This run uses the IHP SG13G2 PDK with a modified .lib file. The gates' delay, capacitance and power values were changed, so the results differ from those of the original IHP SG13G2. The other PDK files (.lef, .gds, wire RC) are unchanged.

### config.mk
export PLATFORM = ihp-sg13g2
export DESIGN_NAME = mac_sequencer
export DESIGN_NICKNAME = d
export VERILOG_FILES = /design/src/rtl/mac_sequencer.sv
export SDC_FILE = /design/constraint.sdc
export NUM_CORES = 1
export LEC_CHECK = 0
export BUFFER_PORTS_ARGS = -buffer_cell sg13g2_buf_2
export CAP_MARGIN = 40
export CORE_ASPECT_RATIO = 1.5
export CORE_MARGIN = 20
export CORE_UTILIZATION = 39
export DETAILED_ROUTE_END_ITERATION = 10
export HOLD_SLACK_MARGIN = 0.12
export LIB_FILES = /design/modified/sg13g2_stdcell_typ_1p20V_25C.lib
export PLACE_DENSITY_LB_ADDON = 0.3
export SLEW_MARGIN = 20
export SYNTH_ARGS = -nofsm -noshare
export SYNTH_HDL_FRONTEND = slang
export SYNTH_SLANG_ARGS = --single-unit
export TNS_END_PERCENT = 10
### constraint.sdc
create_clock -name clock -period 2.1 [get_ports clock]
set_clock_uncertainty 0.1 [all_clocks]
set_input_delay 0.42 -clock clock [delete_from_list [all_inputs] [get_ports clock]]
set_output_delay 0.42 -clock clock [all_outputs]
set_load 0.005 [all_outputs]
### src/rtl/mac_sequencer.sv
// mac_sequencer
//   Operand-feeding and result-consuming stage around an 8x8 sequential
//   signed multiplier. Operand pairs arrive on a valid/ready stream and are
//   issued to the multiplier one at a time. Each product is sign-extended and
//   accumulated into a signed dot-product register. The finished sum is then
//   presented on a valid/ready output.
//
// Parameters
//   ACC_W      accumulator/result width, signed (>= 16)
//   MAX_TERMS  terms per dot product before forced termination (1..255)
//
// Configuration macro
//   SATURATE_EN  defined: an overflowing accumulate clamps to the signed
//                ACC_W limit on the addend side.
//                undefined: the accumulator wraps modulo 2^ACC_W.
//                In both cases the sticky overflow flag is set.
//
// Ports
//   clock        single clock, all logic on posedge
//   reset        synchronous, active-high
//   in_valid     operand pair valid
//   in_ready     pair accepted when in_valid & in_ready
//   in_a         signed operand A
//   in_b         operand B, passed through to multiplier DataB
//   in_last      pair is the final term of this dot product
//   mul_start    multiplier start
//   mul_a        multiplier DataA (registered)
//   mul_b        multiplier DataB (registered)
//   mul_product  multiplier product, signed
//   mul_done     multiplier done
//   acc_valid    result valid
//   acc_ready    result consumed when acc_valid & acc_ready
//   acc_result   accumulated sum
//   acc_count    number of terms in acc_result
//   overflow     sticky: an accumulate exceeded the signed ACC_W range

module mac_sequencer #(
  parameter int unsigned ACC_W     = 24,
  parameter int unsigned MAX_TERMS = 16
) (
  input  logic             clock,
  input  logic             reset,
  input  logic             in_valid,
  output logic             in_ready,
  input  logic [7:0]       in_a,
  input  logic [7:0]       in_b,
  input  logic             in_last,
  output logic             mul_start,
  output logic [7:0]       mul_a,
  output logic [7:0]       mul_b,
  input  logic [15:0]      mul_product,
  input  logic             mul_done,
  output logic             acc_valid,
  input  logic             acc_ready,
  output logic [ACC_W-1:0] acc_result,
  output logic [7:0]       acc_count,
  output logic             overflow
);

  localparam int unsigned SUM_W = ACC_W + 1;
  localparam int unsigned CNT_W = 8;

  typedef enum logic [2:0] {
    S_IDLE    = 3'd0,
    S_ISSUE   = 3'd1,
    S_RELEASE = 3'd2,
    S_ACCUM   = 3'd3,
    S_OUT     = 3'd4
  } state_t;

  state_t           state;
  logic             last_q;
  logic [15:0]      prod_q;

  logic [ACC_W-1:0] prod_ext;
  logic [SUM_W-1:0] sum_wide;
  logic             add_ovf;
  logic [ACC_W-1:0] acc_next;
  logic [CNT_W-1:0] count_inc;
  logic             term_limit;
  logic             accept;

  // A stale done from the multiplier blocks acceptance of a new pair.
  assign in_ready = (state == S_IDLE) && !mul_done;
  assign accept   = in_valid && in_ready;

  // Accumulate at ACC_W+1 bits; the two top bits disagree exactly when two
  // same-signed addends produced a sum of the other sign.
  assign prod_ext = ACC_W'($signed(prod_q));
  assign sum_wide = {acc_result[ACC_W-1], acc_result} + {prod_ext[ACC_W-1], prod_ext};
  assign add_ovf  = sum_wide[ACC_W] != sum_wide[ACC_W-1];

`ifdef SATURATE_EN
  // Clamp towards the sign of the addends (both addends share it on overflow).
  always_comb begin
    acc_next = sum_wide[ACC_W-1:0];
    if (add_ovf) begin
      if (prod_ext[ACC_W-1]) begin
        acc_next = {1'b1, {(ACC_W-1){1'b0}}};
      end else begin
        acc_next = {1'b0, {(ACC_W-1){1'b1}}};
      end
    end
  end
`else
  // Wrap modulo 2^ACC_W.
  assign acc_next = sum_wide[ACC_W-1:0];
`endif

  assign count_inc  = acc_count + CNT_W'(1);
  assign term_limit = count_inc == CNT_W'(MAX_TERMS);

  // Sequencer FSM with registered outputs.
  always_ff @(posedge clock) begin
    if (reset) begin
      state      <= S_IDLE;
      last_q     <= 1'b0;
      prod_q     <= '0;
      mul_start  <= 1'b0;
      mul_a      <= '0;
      mul_b      <= '0;
      acc_valid  <= 1'b0;
      acc_result <= '0;
      acc_count  <= '0;
      overflow   <= 1'b0;
    end else begin
      case (state)
        S_IDLE: begin
          if (accept) begin
            mul_a     <= in_a;
            mul_b     <= in_b;
            last_q    <= in_last;
            mul_start <= 1'b1;
            state     <= S_ISSUE;
          end
        end

        S_ISSUE: begin
          if (mul_done) begin
            prod_q    <= mul_product;
            mul_start <= 1'b0;
            state     <= S_RELEASE;
          end
        end

        // Wait for the multiplier to drop done before the next term.
        S_RELEASE: begin
          if (!mul_done) begin
            state <= S_ACCUM;
          end
        end

        S_ACCUM: begin
          acc_result <= acc_next;
          acc_count  <= count_inc;
          if (add_ovf) begin
            overflow <= 1'b1;
          end
          if (last_q || term_limit) begin
            acc_valid <= 1'b1;
            state     <= S_OUT;
          end else begin
            state <= S_IDLE;
          end
        end

        S_OUT: begin
          if (acc_ready) begin
            acc_valid  <= 1'b0;
            acc_result <= '0;
            acc_count  <= '0;
            overflow   <= 1'b0;
            state      <= S_IDLE;
          end
        end

        default: begin
          state     <= S_IDLE;
          mul_start <= 1'b0;
          acc_valid <= 1'b0;
        end
      endcase
    end
  end

endmodule
### ihp-sg13g2_excerpts/config.mk
# Some lines of ihp-sg13g2/config.mk
# A value set with ?= is a default, which the design's own settings replace.
export DONT_USE_CELLS += \
sg13g2_lgcp_1 \
sg13g2_sighold \
sg13g2_slgcp_1 \
sg13g2_dfrbp_2
export MIN_ROUTING_LAYER    ?= Metal2
export MAX_ROUTING_LAYER    ?= Metal5
### ihp-sg13g2_excerpts/tech.lef
# Some lines of ihp-sg13g2/lef/sg13g2_tech.lef
LAYER Metal2
  TYPE ROUTING ;
  DIRECTION VERTICAL ;
  PITCH 0.48 ;
  WIDTH 0.20 ;
END Metal2
LAYER Metal3
  TYPE ROUTING ;
  DIRECTION HORIZONTAL ;
  PITCH 0.42 ;
  WIDTH 0.20 ;
END Metal3
LAYER Metal4
  TYPE ROUTING ;
  DIRECTION VERTICAL ;
  PITCH 0.48 ;
  WIDTH 0.20 ;
END Metal4
LAYER Metal5
  TYPE ROUTING ;
  DIRECTION HORIZONTAL ;
  PITCH 0.42 ;
  WIDTH 0.20 ;
END Metal5
# Some lines of ihp-sg13g2/lef/sg13g2_stdcell.lef
SITE CoreSite
  CLASS CORE ;
  SIZE 0.48 BY 3.78 ;
END CoreSite
### ihp-sg13g2_excerpts/setRC.tcl
# Some lines of ihp-sg13g2/setRC.tcl
# Resistance in kohm and capacitance in pF, per um of wire. Final timing uses extracted values instead.
set_layer_rc -layer Metal2 -resistance 2.53519E-03 -capacitance 1.69121E-04
set_layer_rc -layer Metal3 -resistance 1.54329E-03 -capacitance 1.82832E-04
set_layer_rc -layer Metal4 -resistance 6.31424E-04 -capacitance 1.66454E-04
set_layer_rc -layer Metal5 -resistance 6.84051E-04 -capacitance 8.57431E-05
set_wire_rc -signal -resistance 2.07259E-03 -capacitance 1.73072E-04
set_wire_rc -clock -resistance 2.48603E-03 -capacitance 1.44812E-04
### ihp-sg13g2_excerpts/modified/cells.lib
/* modified .lib: these are not the original PDK's values */
/* An excerpt, not the whole library; the values are the modified ones that the flow read. Cells:
   for some kinds of gate, the type with the most instances after synthesis of run 1. It also covers
   part of the worst setup path after layout of run 1. Delay tables are given for some arcs of that
   path, cut to the rows and columns near its slews and loads. Of an arc's conditions, only those
   that set its delay on the path are kept. Further tables are examples, with their first few index
   points only. Everything else is left out. */
/* /design/modified/sg13g2_stdcell_typ_1p20V_25C.lib (modified) */
library (sg13g2_stdcell_typ_1p20V_25C) {
  delay_model : table_lookup;
  capacitive_load_unit (1,pf);
  leakage_power_unit : "1pW";
  time_unit : "1ns";
  voltage_unit : "1V";
  input_threshold_pct_fall : 50;
  input_threshold_pct_rise : 50;
  nom_voltage : 1.2;
  output_threshold_pct_fall : 50;
  output_threshold_pct_rise : 50;
  slew_lower_threshold_pct_fall : 20;
  slew_lower_threshold_pct_rise : 20;
  slew_upper_threshold_pct_fall : 80;
  slew_upper_threshold_pct_rise : 80;
  power_lut_template (POWER_7x7ds1) {
    variable_1 : input_transition_time;
    variable_2 : total_output_net_capacitance;
  }
  lu_table_template (TIMING_DELAY_7x7ds1) {
    variable_1 : input_net_transition;
    variable_2 : total_output_net_capacitance;
  }
  power_lut_template (passive_POWER_7x1ds1) {
    variable_1 : input_transition_time;
  }
  cell (sg13g2_a21oi_1) {
    area : 9.072;
    cell_leakage_power : 191.177;
    pin (Y) {
      direction : "output";
      function : "!((A1*A2)+B1)";
      max_capacitance : 0.3;
      internal_power () {
        related_pin : "B1";
        rise_power (POWER_7x7ds1) {
          index_1 ("0.0186, 0.0966, 0.174");
          index_2 ("0.001, 0.0234");
          values ( \
            "0.00218273, 0.00261823", \
            "0.00212488, 0.00237601", \
            "0.00227476, 0.0023015" \
          );
        }
      }
    }
    pin (A1) {
      direction : "input";
      capacitance : 0.00325503;
    }
    pin (A2) {
      direction : "input";
      capacitance : 0.00329345;
    }
    pin (B1) {
      direction : "input";
      capacitance : 0.00310855;
    }
  }
  cell (sg13g2_a221oi_1) {
    area : 14.5152;
    pin (Y) {
      direction : "output";
      function : "!((A1*A2)+(B1*B2)+C1)";
      max_capacitance : 0.3;
      timing () {
        related_pin : "C1";
        timing_sense : negative_unate;
        timing_type : combinational;
        when : "(!A1 * !A2 * B1 * !B2)";
        cell_rise (TIMING_DELAY_7x7ds1) {
          index_1 ("0.0966, 0.174");
          index_2 ("0.001, 0.0234, 0.039, 0.0648");
          values ( \
            "0.0838794, 0.244569, 0.352021, 0.529335", \
            "0.102734, 0.274712, 0.382055, 0.558814" \
          );
        }
      }
    }
    pin (A1) {
      direction : "input";
      capacitance : 0.00320387;
    }
    pin (A2) {
      direction : "input";
      capacitance : 0.00324267;
    }
    pin (B1) {
      direction : "input";
      capacitance : 0.00315849;
    }
    pin (B2) {
      direction : "input";
      capacitance : 0.00326224;
    }
    pin (C1) {
      direction : "input";
      capacitance : 0.00308437;
    }
  }
  cell (sg13g2_and2_1) {
    area : 9.072;
    cell_leakage_power : 236.689;
    pin (X) {
      direction : "output";
      function : "(A*B)";
      max_capacitance : 0.3;
    }
    pin (A) {
      direction : "input";
      capacitance : 0.00200862;
    }
    pin (B) {
      direction : "input";
      capacitance : 0.00200353;
    }
  }
  cell (sg13g2_and4_1) {
    area : 14.5152;
    pin (X) {
      direction : "output";
      function : "(A*B*C*D)";
      max_capacitance : 0.3;
      timing () {
        related_pin : "C";
        timing_sense : positive_unate;
        timing_type : combinational;
        cell_rise (TIMING_DELAY_7x7ds1) {
          index_1 ("0.3294, 0.6408, 1.263");
          index_2 ("0.001, 0.0234, 0.039");
          values ( \
            "0.254656, 0.356516, 0.409777", \
            "0.313429, 0.42167, 0.475754", \
            "0.39188, 0.516761, 0.574354" \
          );
        }
      }
    }
    pin (A) {
      direction : "input";
      capacitance : 0.00187212;
    }
    pin (B) {
      direction : "input";
      capacitance : 0.00197167;
    }
    pin (C) {
      direction : "input";
      capacitance : 0.00196804;
    }
    pin (D) {
      direction : "input";
      capacitance : 0.00197433;
    }
  }
  cell (sg13g2_buf_1) {
    area : 7.2576;
    cell_leakage_power : 238.285;
    pin (X) {
      direction : "output";
      function : "A";
      max_capacitance : 0.3;
      timing () {
        related_pin : "A";
        timing_sense : positive_unate;
        timing_type : combinational;
        cell_rise (TIMING_DELAY_7x7ds1) {
          index_1 ("0.0186, 0.0966");
          index_2 ("0.001, 0.0234, 0.039");
          values ( \
            "0.0382697, 0.0887925, 0.122346", \
            "0.0638902, 0.114906, 0.148514" \
          );
        }
      }
    }
    pin (A) {
      direction : "input";
      capacitance : 0.0024671;
    }
  }
  cell (sg13g2_dfrbpq_1) {
    area : 48.9888;
    cell_leakage_power : 740.248;
    pin (Q) {
      direction : "output";
      function : "IQ";
      max_capacitance : 0.3;
      timing () {
        related_pin : "CLK";
        timing_sense : non_unate;
        timing_type : rising_edge;
        cell_fall (TIMING_DELAY_7x7ds1) {
          index_1 ("0.0186, 0.0966, 0.174");
          index_2 ("0.001, 0.0234");
          values ( \
            "0.128057, 0.173568", \
            "0.159272, 0.204888", \
            "0.180257, 0.225849" \
          );
        }
      }
    }
    pin (CLK) {
      direction : "input";
      capacitance : 0.00232653;
      internal_power () {
        rise_power (passive_POWER_7x1ds1) {
          index_1 ("0.0186, 0.0966, 0.174");
          values ( \
            "0.00817463, 0.00788877, 0.00790831" \
          );
        }
      }
    }
    pin (D) {
      direction : "input";
      capacitance : 0.00119248;
    }
    pin (RESET_B) {
      direction : "input";
      capacitance : 0.00427279;
    }
    ff (IQ,IQN) {
      clear : "RESET_B'";
      clocked_on : "CLK";
      next_state : "D";
    }
  }
  cell (sg13g2_inv_1) {
    area : 5.4432;
    cell_leakage_power : 98.285;
    pin (Y) {
      direction : "output";
      function : "!(A)";
      max_capacitance : 0.3;
      timing () {
        related_pin : "A";
        timing_sense : negative_unate;
        timing_type : combinational;
        cell_rise (TIMING_DELAY_7x7ds1) {
          index_1 ("0.0186, 0.0966");
          index_2 ("0.001, 0.0234");
          values ( \
            "0.0172743, 0.0713134", \
            "0.0334601, 0.106998" \
          );
        }
      }
    }
    pin (A) {
      direction : "input";
      capacitance : 0.00249468;
    }
  }
  cell (sg13g2_mux2_1) {
    area : 18.144;
    cell_leakage_power : 332.558;
    pin (X) {
      direction : "output";
      function : "(!S*A0)+(S*A1)";
      max_capacitance : 0.3;
      timing () {
        related_pin : "A0";
        timing_sense : positive_unate;
        timing_type : combinational;
        cell_rise (TIMING_DELAY_7x7ds1) {
          index_1 ("0.0186, 0.0966");
          index_2 ("0.001, 0.0234");
          values ( \
            "0.0583219, 0.110455", \
            "0.0845385, 0.136917" \
          );
        }
      }
    }
    pin (A0) {
      direction : "input";
      capacitance : 0.00233566;
    }
    pin (A1) {
      direction : "input";
      capacitance : 0.00242307;
    }
    pin (S) {
      direction : "input";
      capacitance : 0.00424226;
    }
  }
  cell (sg13g2_nand2_1) {
    area : 7.2576;
    cell_leakage_power : 99.9321;
    pin (Y) {
      direction : "output";
      function : "!(A*B)";
      max_capacitance : 0.3;
      internal_power () {
        related_pin : "B";
        rise_power (POWER_7x7ds1) {
          index_1 ("0.0186, 0.0966, 0.174");
          index_2 ("0.001, 0.0234");
          values ( \
            "0.00151534, 0.00162995", \
            "0.00139683, 0.0015242", \
            "0.00148721, 0.0014763" \
          );
        }
      }
    }
    pin (A) {
      direction : "input";
      capacitance : 0.00245304;
    }
    pin (B) {
      direction : "input";
      capacitance : 0.0025314;
    }
  }
  cell (sg13g2_nand3_1) {
    area : 9.072;
    pin (Y) {
      direction : "output";
      function : "!(A*B*C)";
      max_capacitance : 0.3;
      timing () {
        related_pin : "C";
        timing_sense : negative_unate;
        timing_type : combinational;
        cell_fall (TIMING_DELAY_7x7ds1) {
          index_1 ("0.0186, 0.0966");
          index_2 ("0.001, 0.0234, 0.039");
          values ( \
            "0.0828691, 0.279144, 0.413892", \
            "0.120195, 0.324456, 0.459927" \
          );
        }
      }
    }
    pin (A) {
      direction : "input";
      capacitance : 0.0024478;
    }
    pin (B) {
      direction : "input";
      capacitance : 0.00255807;
    }
    pin (C) {
      direction : "input";
      capacitance : 0.00253229;
    }
  }
  cell (sg13g2_nand4_1) {
    area : 10.8864;
    pin (Y) {
      direction : "output";
      function : "!(A*B*C*D)";
      max_capacitance : 0.3;
      timing () {
        related_pin : "A";
        timing_sense : negative_unate;
        timing_type : combinational;
        cell_fall (TIMING_DELAY_7x7ds1) {
          index_1 ("0.0186, 0.0966");
          index_2 ("0.001, 0.0234");
          values ( \
            "0.0828562, 0.342504", \
            "0.120762, 0.390776" \
          );
        }
      }
    }
    pin (A) {
      direction : "input";
      capacitance : 0.00244038;
    }
    pin (B) {
      direction : "input";
      capacitance : 0.00255879;
    }
    pin (C) {
      direction : "input";
      capacitance : 0.00257471;
    }
    pin (D) {
      direction : "input";
      capacitance : 0.00254944;
    }
  }
  cell (sg13g2_nor2_1) {
    area : 7.2576;
    cell_leakage_power : 189.895;
    pin (Y) {
      direction : "output";
      function : "!(A+B)";
      max_capacitance : 0.3;
      timing () {
        related_pin : "B";
        timing_sense : negative_unate;
        timing_type : combinational;
        cell_rise (TIMING_DELAY_7x7ds1) {
          index_1 ("0.174, 0.3294");
          index_2 ("0.001, 0.0234, 0.039");
          values ( \
            "0.0833956, 0.27901, 0.386956", \
            "0.103293, 0.347942, 0.467049" \
          );
        }
      }
    }
    pin (A) {
      direction : "input";
      capacitance : 0.0026758;
    }
    pin (B) {
      direction : "input";
      capacitance : 0.00256877;
    }
  }
  cell (sg13g2_o21ai_1) {
    area : 9.072;
    cell_leakage_power : 211.489;
    pin (Y) {
      direction : "output";
      function : "!((A1+A2)*B1)";
      max_capacitance : 0.3;
      timing () {
        related_pin : "A1";
        timing_sense : negative_unate;
        timing_type : combinational;
        cell_rise (TIMING_DELAY_7x7ds1) {
          index_1 ("0.0186, 0.0966");
          index_2 ("0.001, 0.0234, 0.039");
          values ( \
            "0.0528048, 0.176665, 0.261477", \
            "0.0753252, 0.202265, 0.287301" \
          );
        }
      }
    }
    pin (A1) {
      direction : "input";
      capacitance : 0.00289953;
    }
    pin (A2) {
      direction : "input";
      capacitance : 0.00287292;
    }
    pin (B1) {
      direction : "input";
      capacitance : 0.00276028;
    }
  }
  cell (sg13g2_or2_1) {
    area : 9.072;
    cell_leakage_power : 159.704;
    pin (X) {
      direction : "output";
      function : "(A+B)";
      max_capacitance : 0.3;
    }
    pin (A) {
      direction : "input";
      capacitance : 0.00212313;
    }
    pin (B) {
      direction : "input";
      capacitance : 0.00197552;
    }
  }
  cell (sg13g2_or3_1) {
    area : 12.7008;
    pin (X) {
      direction : "output";
      function : "(A+B+C)";
      max_capacitance : 0.3;
      timing () {
        related_pin : "B";
        timing_sense : positive_unate;
        timing_type : combinational;
        cell_rise (TIMING_DELAY_7x7ds1) {
          index_1 ("0.0186, 0.0966");
          index_2 ("0.001, 0.0234, 0.039");
          values ( \
            "0.0774253, 0.160816, 0.215205", \
            "0.126056, 0.210226, 0.264651" \
          );
        }
      }
    }
    pin (A) {
      direction : "input";
      capacitance : 0.00223104;
    }
    pin (B) {
      direction : "input";
      capacitance : 0.00217376;
    }
    pin (C) {
      direction : "input";
      capacitance : 0.00206665;
    }
  }
  cell (sg13g2_tiehi) {
    area : 7.2576;
    cell_leakage_power : 75.4859;
    pin (L_HI) {
      direction : "output";
      function : "1";
    }
  }
  cell (sg13g2_xor2_1) {
    area : 14.5152;
    cell_leakage_power : 321.582;
    pin (X) {
      direction : "output";
      function : "(A^B)";
      max_capacitance : 0.3;
      timing () {
        related_pin : "A";
        timing_sense : non_unate;
        timing_type : combinational;
        cell_rise (TIMING_DELAY_7x7ds1) {
          index_1 ("0.0186, 0.0966, 0.174");
          index_2 ("0.001, 0.0234, 0.039");
          values ( \
            "0.0452192, 0.146814, 0.216395", \
            "0.0672515, 0.172301, 0.242109", \
            "0.0807345, 0.193755, 0.264148" \
          );
        }
      }
    }
    pin (A) {
      direction : "input";
      capacitance : 0.00528565;
    }
    pin (B) {
      direction : "input";
      capacitance : 0.00472476;
    }
  }
}
Results with the modified .lib:
# == After elaboration in Yosys (flattened, before gate mapping) ==
# Index checks and enable logic that the tools add are counted.
# totals
reg_bits,71
latch_bits,0
ram_bits,0
mem_bits_ro,0
inputBits,38
memories,0
# classes
addsub,2
mul,0
div,0
order_cmp,0
eq_ne,12
shifts,0
mux,18
bitwise_logic,2
reduce_logical,15
# op_table
operator,n
24-bit case mux with 2 select lines,1
24-bit by 16-bit adder with 25-bit output,1
24-bit two-way mux,1
8-bit case mux with 2 select lines,1
3-bit two-way mux,5
3-bit case mux with 5 select lines,1
"2-bit != test, second input constant",6
3-bit AND reduction,3
"8-bit by 1-bit adder with 8-bit output, second input constant",1
"8-bit by 5-bit == test with 1-bit output, second input constant",1
8-bit two-way mux,1
"3-bit by 2-bit == test with 1-bit output, second input constant",2
1-bit case mux with 3 select lines,2
2-bit AND reduction,3
3-bit OR reduction,2
1-bit two-way mux,5
4-bit AND reduction,1
"3-bit by 1-bit == test with 1-bit output, second input constant",1
"3-bit == test, second input constant",1
3-bit logical NOT,1
1-bit logical AND,2
1-bit inverter,2
1-bit case mux with 2 select lines,1
2-bit nonzero test,1
other kinds (3),3

# == Depth between registers and ports, before layout ==
# Gate-level depths: netlist of run 1.
# logic_depth
word_depth,5
ltp_mapped,11

# == Least setup slack after synthesis of run 1 ==
# OpenSTA, ideal clock, no wires.
# synth_timing
kind,register -> register
start,reg prod_q[2]
end,reg acc_result[21]
t_arrival_ns,1.438
required_ns,1.889
slack_ns,0.451
path_stages_with_launch,12
path_buffers,2
cell_sequence,dfrbpq_1 -> nand2_2 -> a221oi_1 -> a21oi_2 -> o21ai_1 -> buf_2 -> a221oi_1 -> a221oi_1 -> buf_4 -> and4_1 -> or3_1 -> nand3_1
# synth_via
elab_chain_cells,2
# synth_lines
element,line,source
"start, declared",73,logic [15:0] prod_q;
"start signal, assigned",140,prod_q <= mul_product;
24-bit by 16-bit adder with 25-bit output,90,"assign sum_wide = {acc_result[ACC_W-1], acc_result} + {prod_ext[ACC_W-1], prod_ext};"
24-bit case mux with 2 select lines,127,case (state)
"end signal, assigned",154,acc_result <= acc_next;
"end, declared",55,"output logic [ACC_W-1:0] acc_result,"
# Every way passes these cells.
# A chain may end at the register's enable or synchronous reset.

# == Final worst setup path of run 1 ==
# layout_timing
start,reg prod_q[11]
end,reg acc_result[21]
# The elaborated chain is that of the path after synthesis.

# == Use of the excerpt's cells after synthesis of run 1 ==
# synth_cells_by_type
cell,n,area_um2
nand2_1,100,725.8
dfrbpq_1,71,3478.2
a21oi_1,55,499.0
nor2_1,51,370.1
buf_1,29,210.5
o21ai_1,28,254.0
nand3_1,17,154.2
xor2_1,13,188.7
and2_1,12,108.9
mux2_1,10,181.4
a221oi_1,9,130.6
inv_1,9,49.0
or2_1,8,72.6
and4_1,4,58.1
nand4_1,4,43.5
or3_1,3,38.1
tiehi,1,7.3
other types (15),91,1035.6
total,515,7605.6

# == Worst setup path after layout of run 1, arc by arc ==
# Loads are pin plus wire capacitance. Wire resistance can move a delay away from a plain table lookup.
# layout_launch
kind,register -> register
launch_clk_at_ns,0.2247
# layout_path_arcs
cell,arc,edges,wire_delay_in_ns,in_slew_ns,fanout,load_pF,cell_delay_ns
dfrbpq_1,CLK->Q,rise->fall,0.0000,0.0199,4,0.0195,0.1660
nand2_1,B->Y,fall->rise,0.0002,0.0560,5,0.0177,0.1344
nor2b_1,B_N->Y,rise->rise,0.0001,0.1272,1,0.0048,0.1610
nand4_1,A->Y,rise->fall,0.0000,0.0776,2,0.0083,0.1983
nor2_1,B->Y,fall->rise,0.0001,0.1856,1,0.0040,0.1114
a221oi_1,A2->Y,rise->fall,0.0000,0.0944,1,0.0087,0.1158
a221oi_1,C1->Y,fall->rise,0.0001,0.1009,6,0.0286,0.2817
and4_1,C->X,rise->rise,0.0005,0.3837,2,0.0082,0.2982
or3_1,B->X,rise->rise,0.0000,0.0720,1,0.0041,0.1222
nand3_1,C->Y,rise->fall,0.0000,0.0441,1,0.0027,0.1100
# layout_capture
t_arrival_ns,1.9251
required_ns,2.1129
slack_ns,0.1878

Results with the modified .lib:
==> flow_metrics.env, run 1 <==
export IMPL_rr_worst_depth=9
export IMPL_ant_nets=0
export IMPL_core_mm2=0.01892
export IMPL_crit_reg2reg_launch="prod_q[11]$_SDFFE_PP0P_"
export IMPL_ys_top_cells_by_area="dfrbpq_1 46%, nand2_1 9.5%, a21oi_1 6.6%"
export IMPL_cp_slowest_stage_delay_ps=300
export IMPL_maxSlewHeadroom_pct=82.42
export IMPL_num_tap_cells=0
export IMPL_grt_pass1_vias=3860
export IMPL_reg2reg_to="acc_result[21]$_SDFFE_PP0P_"
export IMPL_rsz0062_at_grt="false"
export IMPL_cp_max_fo=6
export IMPL_crit_top_cell="a221oi_1"
export IMPL_cts_setup_buffers=0
export IMPL_grt_pass1_wl_mm=25.31
export IMPL_drtIter0Drc=170
export IMPL_drt_pass1_iterations=4
export IMPL_fmax_mhz=523.0
export IMPL_fin_ws_ps=187.8
export IMPL_cts_buffer_depth=2
export IMPL_layout_common_cells="100 x nand2_1, 90 x buf_2, 71 x dfrbpq_1, 71 x tiehi, 55 x a21oi_1"
export IMPL_avgViaCountPerCell=5.555
export IMPL_synth_top_cell_area_share_pct=45.73
export IMPL_placementRows=44
export IMPL_crit_type="reg -> reg"
export IMPL_drv_fanout=1
export IMPL_grt_usage_pct=6.846
export IMPL_tns_ps=0
export IMPL_gp_congestion=0.5374
export IMPL_timing_hold_violations_final=0
export IMPL_syn_cell_area_mm2=0.007606
export IMPL_grt_max_degree=17
export IMPL_outcome="finished, violations left"
export IMPL_grt_overflow=0
export IMPL_whs_endpoint="overflow$_SDFFE_PP0P_"
export IMPL_clkTransAtPathRegs_ps=20
export IMPL_drive_gt1_share_pct=16.07
export IMPL_p_comb_share_pct=4.2
export IMPL_ff_latch_area_mm2=0.003478
export IMPL_reg2reg_slack_ps=190
export IMPL_dieWidth_um=154.0
export IMPL_portBuffers=89
export IMPL_cts_root_buffer_cell="buf_8"
export IMPL_setup_viol=0
export IMPL_cts_made_buffers=17
export IMPL_pin_count=90
export IMPL_seq_area_frac_synth_pct=45.73
export IMPL_start_util_pct=40.20
export IMPL_critical_path_endpoint_type="register"
export IMPL_synth_warnings=1
export IMPL_ir_drop_uv=5984
export IMPL_ys_ff_latch=71
export IMPL_crit_slowest_cell="and4_1"
export IMPL_synth_distinct_cells=32
export IMPL_multiInputGateArea_mm2=0.003837
export IMPL_layout_cells_most_common="nand2_1"
export IMPL_p_leak_nw=856.9
export IMPL_switching_share_pct=19.17
export IMPL_cp_required_ps=2110
export IMPL_intPower_w=0.002363
export IMPL_hpwl_mm=12.87
export IMPL_fin_crit_sh_pct=91.06
export IMPL_antenna_found_initial=0
export IMPL_syn2layout_area_growth_pct=28.20
export IMPL_vias=3905
export IMPL_maxCapViolCount=0
export IMPL_clock_sinks=71
export IMPL_p_clk_share_pct=48.0
export IMPL_hold_class="reg -> reg"
export IMPL_powerDensity_mw_per_mm2=300.0
export IMPL_dieArea_mm2=0.03250
export IMPL_n_fill_cell=1144
export IMPL_cts_htree_levels=4
export IMPL_fin_crit_ps=1912
export IMPL_pre_cts_slack_ps=231.9
export IMPL_cts_tree="built"
export IMPL_wirelength_mm=16.04
export IMPL_drt_wirelength_per_cell_um=22.81
export IMPL_hp_start="overflow$_SDFFE_PP0P_"
export IMPL_die_h_um=211.0
export IMPL_violations="max-fanout violations"
export IMPL_nets=734
export IMPL_hold_depth=2
export IMPL_seqPwrFrac_pct=47.8
export IMPL_cts_resized=0
export IMPL_drc_errors=0
export IMPL_syn_inst=515
export IMPL_cts_hold_repair_buffers=0
export IMPL_startpoint_type="register"
export IMPL_p_switching_w=0.0005606
export IMPL_worst_pin_slew_ps=440.9
export IMPL_synth_top_area_cell="dfrbpq_1"
export IMPL_antenna_diode_count=0
export IMPL_syn_area_per_cell_um2=14.77
export IMPL_worstPathArrival_ps=1930
export IMPL_report_final_slew_viol_count=0
export IMPL_clk_latency_ps=230
export IMPL_startpoint="prod_q[11]$_SDFFE_PP0P_"
export IMPL_path_cells="nand2_1, nor2b_1, nand4_1, nor2_1, a221oi_1, a221oi_1, and4_1, or3_1, nand3_1"
[per-layer routing]
| layer | global-route usage [%] | routed length, um |
|---|---|---|
| Metal2 | 19.01 | 9320 |
| Metal3 | 9.409 | 6287 |
| Metal4 | 0.1259 | 427 |
| Metal5 | 0 | 0 |
[stage by stage]
stage               hold WS [ps]  total power, W  area (um2)  util, %  cells
floorplan                  143.3        0.001473        8114        -    585
global placement           165.2        0.001526        8936    47.23    677
detailed placement         171.0        0.001529        8936    47.23    677
CTS                        175.5        0.002954        9751    51.53    703
global route               189.2        0.003034        9751    51.53    703
finish                     172.1        0.002925        9751    51.53    703
[Yosys cell counts, drive strengths merged]
cell    number
nand3b       4
nand3       17
o21ai       28
inv          9
nand2b      11
nand2      102
nor3        16
nor2        52
and3         3
a221oi       9
nor4         4
and4         4
mux2        10
nand4        4
dfrbpq      71
a22oi       10
a21oi       57
or3          3
xor2        13
nor2b        6
buf         31
and2        12
or2          8
a21o        18
xnor2       12
tiehi        1
[worst max-delay path, delay by kind of cell (launching register included)]
family / cells / cell delay, ps
AND/OR/NAND/NOR: 7 / 1130
flip-flops: 1 / 170
AO/OA/AOI/OAI: 2 / 400
[power groups by stage]
stage,clock network (W),logic [W],registers (W)
after floorplan,0,0.0000713,0.00140
after global placement,0,0.000120,0.00141
after detailed placement,0,0.000122,0.00141
after CTS,0.00143,0.000123,0.00140
after global routing,0.00149,0.000143,0.00140
final,0.00140,0.000124,0.00140
[cell type report]
type                       instances  share of cell area [%]
tie                               71                   5.285
sequential                        71                   35.67
multi-input combinational        403                   39.36
timing repair buffer             123                   10.83
inverter                           9                  0.5024
clock buffer                      26                   8.355
[how the worst max path moves through the flow]
stage | slack, ps | to | depth (start not counted)
detailed placement | 230 | acc_result[21]$_SDFFE_PP0P_ | 9
finish | 190 | acc_result[21]$_SDFFE_PP0P_ | 9
global placement | 330 | acc_result[21]$_SDFFE_PP0P_ | 9
global route | 90 | acc_result[21]$_SDFFE_PP0P_ | 9
CTS | 220 | acc_result[21]$_SDFFE_PP0P_ | 9
floorplan | 450 | acc_result[21]$_SDFFE_PP0P_ | 11
[cell families after synthesis]
kind of cell | synth area share (%)
other | 0.09542
flip-flops | 45.73
AO/OA/AOI/OAI | 16.43
buffers and inverters | 3.722
XOR/XNOR | 4.771
AND/OR/NAND/NOR | 26.86
multiplexers | 2.386
[flip-flops by register name, summed over array words and instances, names as in the netlist]
| register | count |
|---|---|
| acc_result | 24 |
| prod_q | 16 |
| state | 3 |
| mul_start | 1 |
| last_q | 1 |
| mul_b | 8 |
| mul_a | 8 |
| overflow | 1 |
| acc_valid | 1 |
| acc_count | 8 |
No activity file was read; power rests on OpenSTA's default activity.
==> inputs of run 2 (changes only) <==
--- a/config.mk
+++ b/config.mk
@@ -5,6 +5,7 @@
 export SDC_FILE = /design/constraint.sdc
 export NUM_CORES = 1
 export LEC_CHECK = 0
+export ABC_AREA = 1
 export BUFFER_PORTS_ARGS = -buffer_cell sg13g2_buf_2
 export CAP_MARGIN = 40
 export CORE_ASPECT_RATIO = 1.5
Results with the modified .lib:
==> flow_metrics.env, run 2 <==
export IMPL_ant_nets=0
export IMPL_antenna_found_initial=0
export IMPL_largest_register="acc_result"
export IMPL_timing_hold_violations_final=0
export IMPL_tns_ps=-23.13
export IMPL_cts_buffer_depth=2
export IMPL_synth_commonest_cells="99 x o21ai_1, 96 x inv_1, 71 x dfrbpq_1"
export IMPL_seq_area_frac_synth_pct=47.16
export IMPL_p_leak_nw=821.3
export IMPL_crit_type="reg -> reg"
export IMPL_syn_area_per_cell_um2=13.56
export IMPL_dieArea_mm2=0.03174
export IMPL_vias=3843
export IMPL_portBuffers=89
export IMPL_hold_class="reg -> reg"
export IMPL_finalPower_w=0.003297
export IMPL_critical_path_endpoint_type="register"
export IMPL_rsz0062_at_grt="true"
export IMPL_ir_drop_uv=4015
export IMPL_drc_errors=0
export IMPL_final_util_pct=53.15
export IMPL_yosys_most_used_dff="dfrbpq_1"
export IMPL_dieWidth_um=152.3
export IMPL_maxCapViolCount=0
export IMPL_cp_required_ps=2120
export IMPL_synth_top_cell_area_share_pct=47.16
export IMPL_fin_ws_ps=-11.68
export IMPL_outcome="finished, violations left"
export IMPL_synth_most_common_cell="o21ai_1"
export IMPL_clkTransAtPathRegs_ps=20
export IMPL_largestRegisters="acc_result: 24 flops, prod_q: 16 flops"
export IMPL_maxSlewHeadroom_pct=85.86
export IMPL_start_util_pct=40.57
export IMPL_drive_gt1_share_pct=16.07
export IMPL_clk_latency_ps=230
export IMPL_placementRows=43
export IMPL_worst_pin_slew_ps=354.7
export IMPL_nets=784
export IMPL_reg2reg_slack_ps=-10
export IMPL_drv_fanout=1
export IMPL_cts_made_buffers=17
export IMPL_hpwl_mm=11.95
export IMPL_wirelength_mm=14.96
export IMPL_drtIter0Drc=159
export IMPL_gp_congestion=0.5571
export IMPL_core_mm2=0.01818
export IMPL_grt_usage_pct=6.611
export IMPL_drt_wirelength_per_cell_um=19.86
export IMPL_antenna_diode_count=0
export IMPL_drt_pass1_iterations=6
export IMPL_worstPathArrival_ps=2140
export IMPL_powerDensity_mw_per_mm2=341.3
export IMPL_clock_sinks=71
export IMPL_cts_tree="built"
export IMPL_largest_reg_flops=24
export IMPL_fmax_mhz=473.6
export IMPL_hold_depth=2
export IMPL_synth_warnings=1
export IMPL_ys_ff_latch=71
export IMPL_layout_cells_most_common="o21ai_1"
export IMPL_syn2layout_area_growth_pct=31.00
export IMPL_grt_overflow=0
export IMPL_setup_viol=2
export IMPL_placedCellCount=723
export IMPL_ys_top_cells_by_area="dfrbpq_1 47%, o21ai_1 12%, a21oi_1 8.1%"
export IMPL_die_h_um=208.4
export IMPL_fin_cells=753
export IMPL_grt_max_degree=17
export IMPL_synth_top_area_cell="dfrbpq_1"
export IMPL_num_tap_cells=0
export IMPL_cp_max_fo=3
export IMPL_cts_htree_levels=4
export IMPL_fin_crit_ps=2112
export IMPL_grt_pass1_vias=3776
export IMPL_fin_crit_sh_pct=100.6
export IMPL_startpoint_type="register"
export IMPL_rr_worst_depth=18
export IMPL_grt_pass1_wl_mm=23.47
export IMPL_layout_common_cells="99 x o21ai_1, 96 x inv_1, 90 x buf_2"
export IMPL_syn_cell_area_mm2=0.007376
export IMPL_report_final_slew_viol_count=0
export IMPL_n_fill_cell=1065
export IMPL_violations="max-fanout violations, negative setup slack"
export IMPL_synth_distinct_cells=25
export IMPL_avgViaCountPerCell=5.104
export IMPL_syn_inst=544
export IMPL_pin_count=90
export IMPL_cts_root_buffer_cell="buf_8"
export IMPL_whs_ps=135.4
run 2: what timing repair did:
action | 4_1_cts | 5_1_grt
hold buffers | 0 | 0
setup endpoints to repair | 2 | 6
setup buffers | 2 | 2
endpoints found under the hold margin | 0 | 0
resized for setup | 1 | 3
pin swaps | 2 | 5
run 2: through the flow:
step	instance area, um2	setup WS, ps
finish	9662	-11.68
global placement	8803	62.35
detailed placement	8803	-5.046
global route	9662	-233.5
floorplan	7884	47.94
CTS	9638	-5.824
run 2: cell families (layout without fill, tap and decap cells):
logic type / count (synthesis) / count (layout) / synth area share (%)
AOI/OAI and AO/OA: 179 / 179 / 22.95
and+or+nand+nor: 165 / 165 / 18.23
buffers and inverters: 119 / 258 / 9.791
DFF: 71 / 71 / 47.16
xor gates and xnor gates: 9 / 9 / 1.771
other: 1 / 71 / 0.09840
run 2: worst max-delay path, stage by stage, from the launching register on:
cell	delay [ps]
dfrbpq_2	160
nand2_2	80
o21ai_1	130
a21oi_2	90
o21ai_1	110
a21oi_2	80
nor3_2	100
o21ai_1	80
nor2b_1	100
o21ai_1	80
a21oi_2	90
a21oi_2	80
nor3_2	140
a21oi_2	90
o21ai_1	130
a21oi_1	100
o21ai_1	100
nand2_1	100
a21oi_1	70
run 2: path summary, 6_finish.rpt:
check                               from                     endpoint
setup / recovery  prod_q[0]$_SDFFE_PP0P_  acc_result[23]$_SDFFE_PP0P_
hold / removal     mul_a[7]$_SDFFE_PP0P_        mul_a[7]$_SDFFE_PP0P_
setup reg to reg  prod_q[0]$_SDFFE_PP0P_  acc_result[23]$_SDFFE_PP0P_
hold reg to reg    mul_a[7]$_SDFFE_PP0P_        mul_a[7]$_SDFFE_PP0P_
run 2: cell type report:
type	instances	area (um2)	area share (%)
sequential	71	3480	36.02
tie	71	515.3	5.333
multi-input combinational	353	3179	32.90
inverter	96	522.5	5.408
clock buffer	26	814.7	8.432
timing repair buffer	136	1150	11.91
run 2: where the power goes:
part,switching [W],total (W),internal (W)
clock network,0.000465,0.00140,0.000933
logic,0.000244,0.000384,0.000140
registers,0.0000430,0.00152,0.00147
total,0.000752,0.00330,0.00254
run 2: layer usage:
| metal | global-route usage, % | wire [um] | vias to the layer above |
|---|---|---|---|
| Metal2 | 17.09 | 8154 | 1621 |
| Metal4 | 0.04438 | 349 | 2 |
| Metal3 | 10.22 | 6445 | 72 |
| Metal1 | - | - | 2148 |
| Metal5 | 0 | 8 | - |
==> inputs of run 3 (changes only) <==
--- a/config.mk
+++ b/config.mk
@@ -7,7 +7,7 @@
 export LEC_CHECK = 0
 export ABC_AREA = 1
 export BUFFER_PORTS_ARGS = -buffer_cell sg13g2_buf_2
-export CAP_MARGIN = 40
+export CAP_MARGIN = 15
 export CORE_ASPECT_RATIO = 1.5
 export CORE_MARGIN = 20
 export CORE_UTILIZATION = 39
==> constraint.sdc (replaced) <==
create_clock -name clock -period 2.6 [get_ports clock]
set_clock_uncertainty 0.1 [all_clocks]
set_input_delay 0.52 -clock clock [delete_from_list [all_inputs] [get_ports clock]]
set_output_delay 0.52 -clock clock [all_outputs]
set_load 0.005 [all_outputs]
Results with the modified .lib:
==> flow_metrics.env, run 3 (synthesis results as in run 2) <==
export IMPL_drtIter0Drc=144
export IMPL_rr_worst_depth=20
export IMPL_grt_usage_pct=6.718
export IMPL_startpoint_type="register"
export IMPL_core_mm2=0.01818
export IMPL_fmax_mhz=428.0
export IMPL_grt_max_degree=17
export IMPL_ff_latch_area_mm2=0.003478
export IMPL_tns_ps=0
export IMPL_cts_htree_levels=4
export IMPL_antenna_diode_count=0
export IMPL_ir_drop_uv=3385
export IMPL_cts_hold_repair_buffers=0
export IMPL_drv_fanout=1
export IMPL_p_clk_share_pct=42.8
export IMPL_p_leak_nw=825.7
export IMPL_num_tap_cells=0
export IMPL_crit_type="reg -> reg"
export IMPL_start_util_pct=40.57
export IMPL_cp_depth=20
export IMPL_critical_path_endpoint_type="register"
export IMPL_finalPower_w=0.002675
export IMPL_worst_pin_slew_ps=361.1
export IMPL_report_final_slew_viol_count=0
export IMPL_antenna_found_initial=0
export IMPL_portBuffers=89
export IMPL_largestRegisters="acc_result: 24 flops, prod_q: 16 flops"
export IMPL_clk_latency_ps=230
export IMPL_drc_errors=0
export IMPL_die_h_um=208.4
export IMPL_largest_register="acc_result"
export IMPL_largest_reg_flops=24
export IMPL_cts_root_buffer_cell="buf_8"
export IMPL_timing_hold_violations_final=0
export IMPL_grt_overflow=0
export IMPL_clkTransAtPathRegs_ps=20
export IMPL_drt_wirelength_per_cell_um=20.35
export IMPL_wirelength_mm=15.06
export IMPL_layout_common_cells="99 x o21ai_1, 96 x inv_1, 89 x buf_2"
export IMPL_path_delay_family="compound AO/OA/AOI/OAI gates"
export IMPL_p_switching_w=0.0006201
export IMPL_clock_sinks=71
export IMPL_hold_depth=2
export IMPL_layout_cells_most_common="o21ai_1"
export IMPL_setup_viol=0
export IMPL_path_cells="nand2_2, o21ai_1, a21oi_2, o21ai_1, a21oi_2, nor3_2, o21ai_1, o21ai_1, a21oi_2, o21ai_1, a21oi_2, nor3_2, o21ai_1, o21ai_1, inv_1, o21ai_1, o21ai_1, o21ai_1, o21ai_1, a21oi_2"
export IMPL_multiInputGateArea_mm2=0.003168
export IMPL_violations="max-fanout violations"
export IMPL_critPathBufInv=1
export IMPL_drive_gt1_share_pct=15.81
export IMPL_fin_crit_ps=2336
export IMPL_intPower_w=0.002054
export IMPL_grt_pass1_vias=3793
export IMPL_hold_class="reg -> reg"
export IMPL_vias=3800
export IMPL_cts_tree="built"
export IMPL_n_fill_cell=1056
export IMPL_cts_buffer_depth=2
export IMPL_fin_crit_sh_pct=89.86
export IMPL_seqPwrFrac_pct=45.7
export IMPL_gp_congestion=0.5596
export IMPL_maxCapViolCount=0
export IMPL_pin_count=90
export IMPL_hpwl_mm=11.96
export IMPL_fin_ws_ps=263.5
export IMPL_crit_slowest_cell="dfrbpq_1"
export IMPL_worstPathArrival_ps=2360
export IMPL_dieArea_mm2=0.03174
export IMPL_dieWidth_um=152.3
export IMPL_powerDensity_mw_per_mm2=280.1
export IMPL_cp_required_ps=2620
export IMPL_rsz0062_at_grt="false"
export IMPL_pre_cts_slack_ps=239.0
export IMPL_crit_top_cell="o21ai_1"
export IMPL_ant_nets=0
export IMPL_placementRows=43
export IMPL_nets=771
export IMPL_avgViaCountPerCell=5.135
export IMPL_grt_pass1_wl_mm=23.67
export IMPL_cp_slowest_stage_delay_ps=160
export IMPL_outcome="finished, violations left"
export IMPL_maxSlewHeadroom_pct=85.60
export IMPL_whs_ps=133.5
export IMPL_cts_made_buffers=17
export IMPL_p_comb_share_pct=11.6
export IMPL_switching_share_pct=23.18
export IMPL_drt_pass1_iterations=4
export IMPL_final_util_pct=52.55
export IMPL_syn2layout_area_growth_pct=29.52
export IMPL_cp_max_fo=4
-- run 3: cell count changes in the layout (fill, tap and decap cells not counted) --
cell,previous run,this run
a21oi_1,64,66
a21oi_2,9,7
buf_1,55,43
buf_2,90,89
dfrbpq_1,70,71
dfrbpq_2,1,0
-- run 3: layout make-up --
type                    instances  area share (%)
flip-flops and latches         71           36.41
multi-input cells             353           33.16
repair buffers                123           11.04
clock buffers                  26           8.528
inverters                      96           5.470
tie cells                      71           5.394
-- run 3: per-stage QoR --
step,instances,area (um2)
final,740,9553
after global routing,740,9553
after CTS,734,9509
after detailed placement,708,8695
after global placement,708,8695
after floorplan,614,7884
-- run 3: final timing paths --
check                               from                     to  slack (ps)
setup reg to reg  prod_q[0]$_SDFFE_PP0P_  overflow$_SDFFE_PP0P_         260
hold reg to reg    mul_b[2]$_SDFFE_PP0P_  mul_b[2]$_SDFFE_PP0P_         130
setup / recovery  prod_q[0]$_SDFFE_PP0P_  overflow$_SDFFE_PP0P_         260
hold / removal     mul_b[2]$_SDFFE_PP0P_  mul_b[2]$_SDFFE_PP0P_         130
-- run 3: per-layer routing --
layer   track usage, %  up-vias  wire length [um]
Metal1               -     2117                 -
Metal3           10.06       65              6507
Metal2           17.84     1618              8137
Metal5               0        -                 0
Metal4               0        0               411
-- run 3: worst register-to-register path, delay by kind of cell (launching register included) --
kind / cells / stage delay (ps)
AO/OA/AOI/OAI: 16 / 1580
AND/OR/NAND/NOR: 3 / 350
flip-flops: 1 / 160
buffers and inverters: 1 / 50
-- run 3: power groups by stage --
stage | Sequential (W) | Combinational [W] | Clock, W
after floorplan | 0.00122 | 0.000215 | 0
after global routing | 0.00123 | 0.000354 | 0.00121
after CTS | 0.00122 | 0.000310 | 0.00117
final | 0.00122 | 0.000309 | 0.00114
after global placement | 0.00123 | 0.000300 | 0
after detailed placement | 0.00123 | 0.000308 | 0
-- run 3: what timing repair did --
action                                  4_1_cts  5_1_grt
setup buffers                                 0        6
resized for setup                             0        0
endpoints found under the hold margin         0        0
endpoints found under the setup margin        0        3
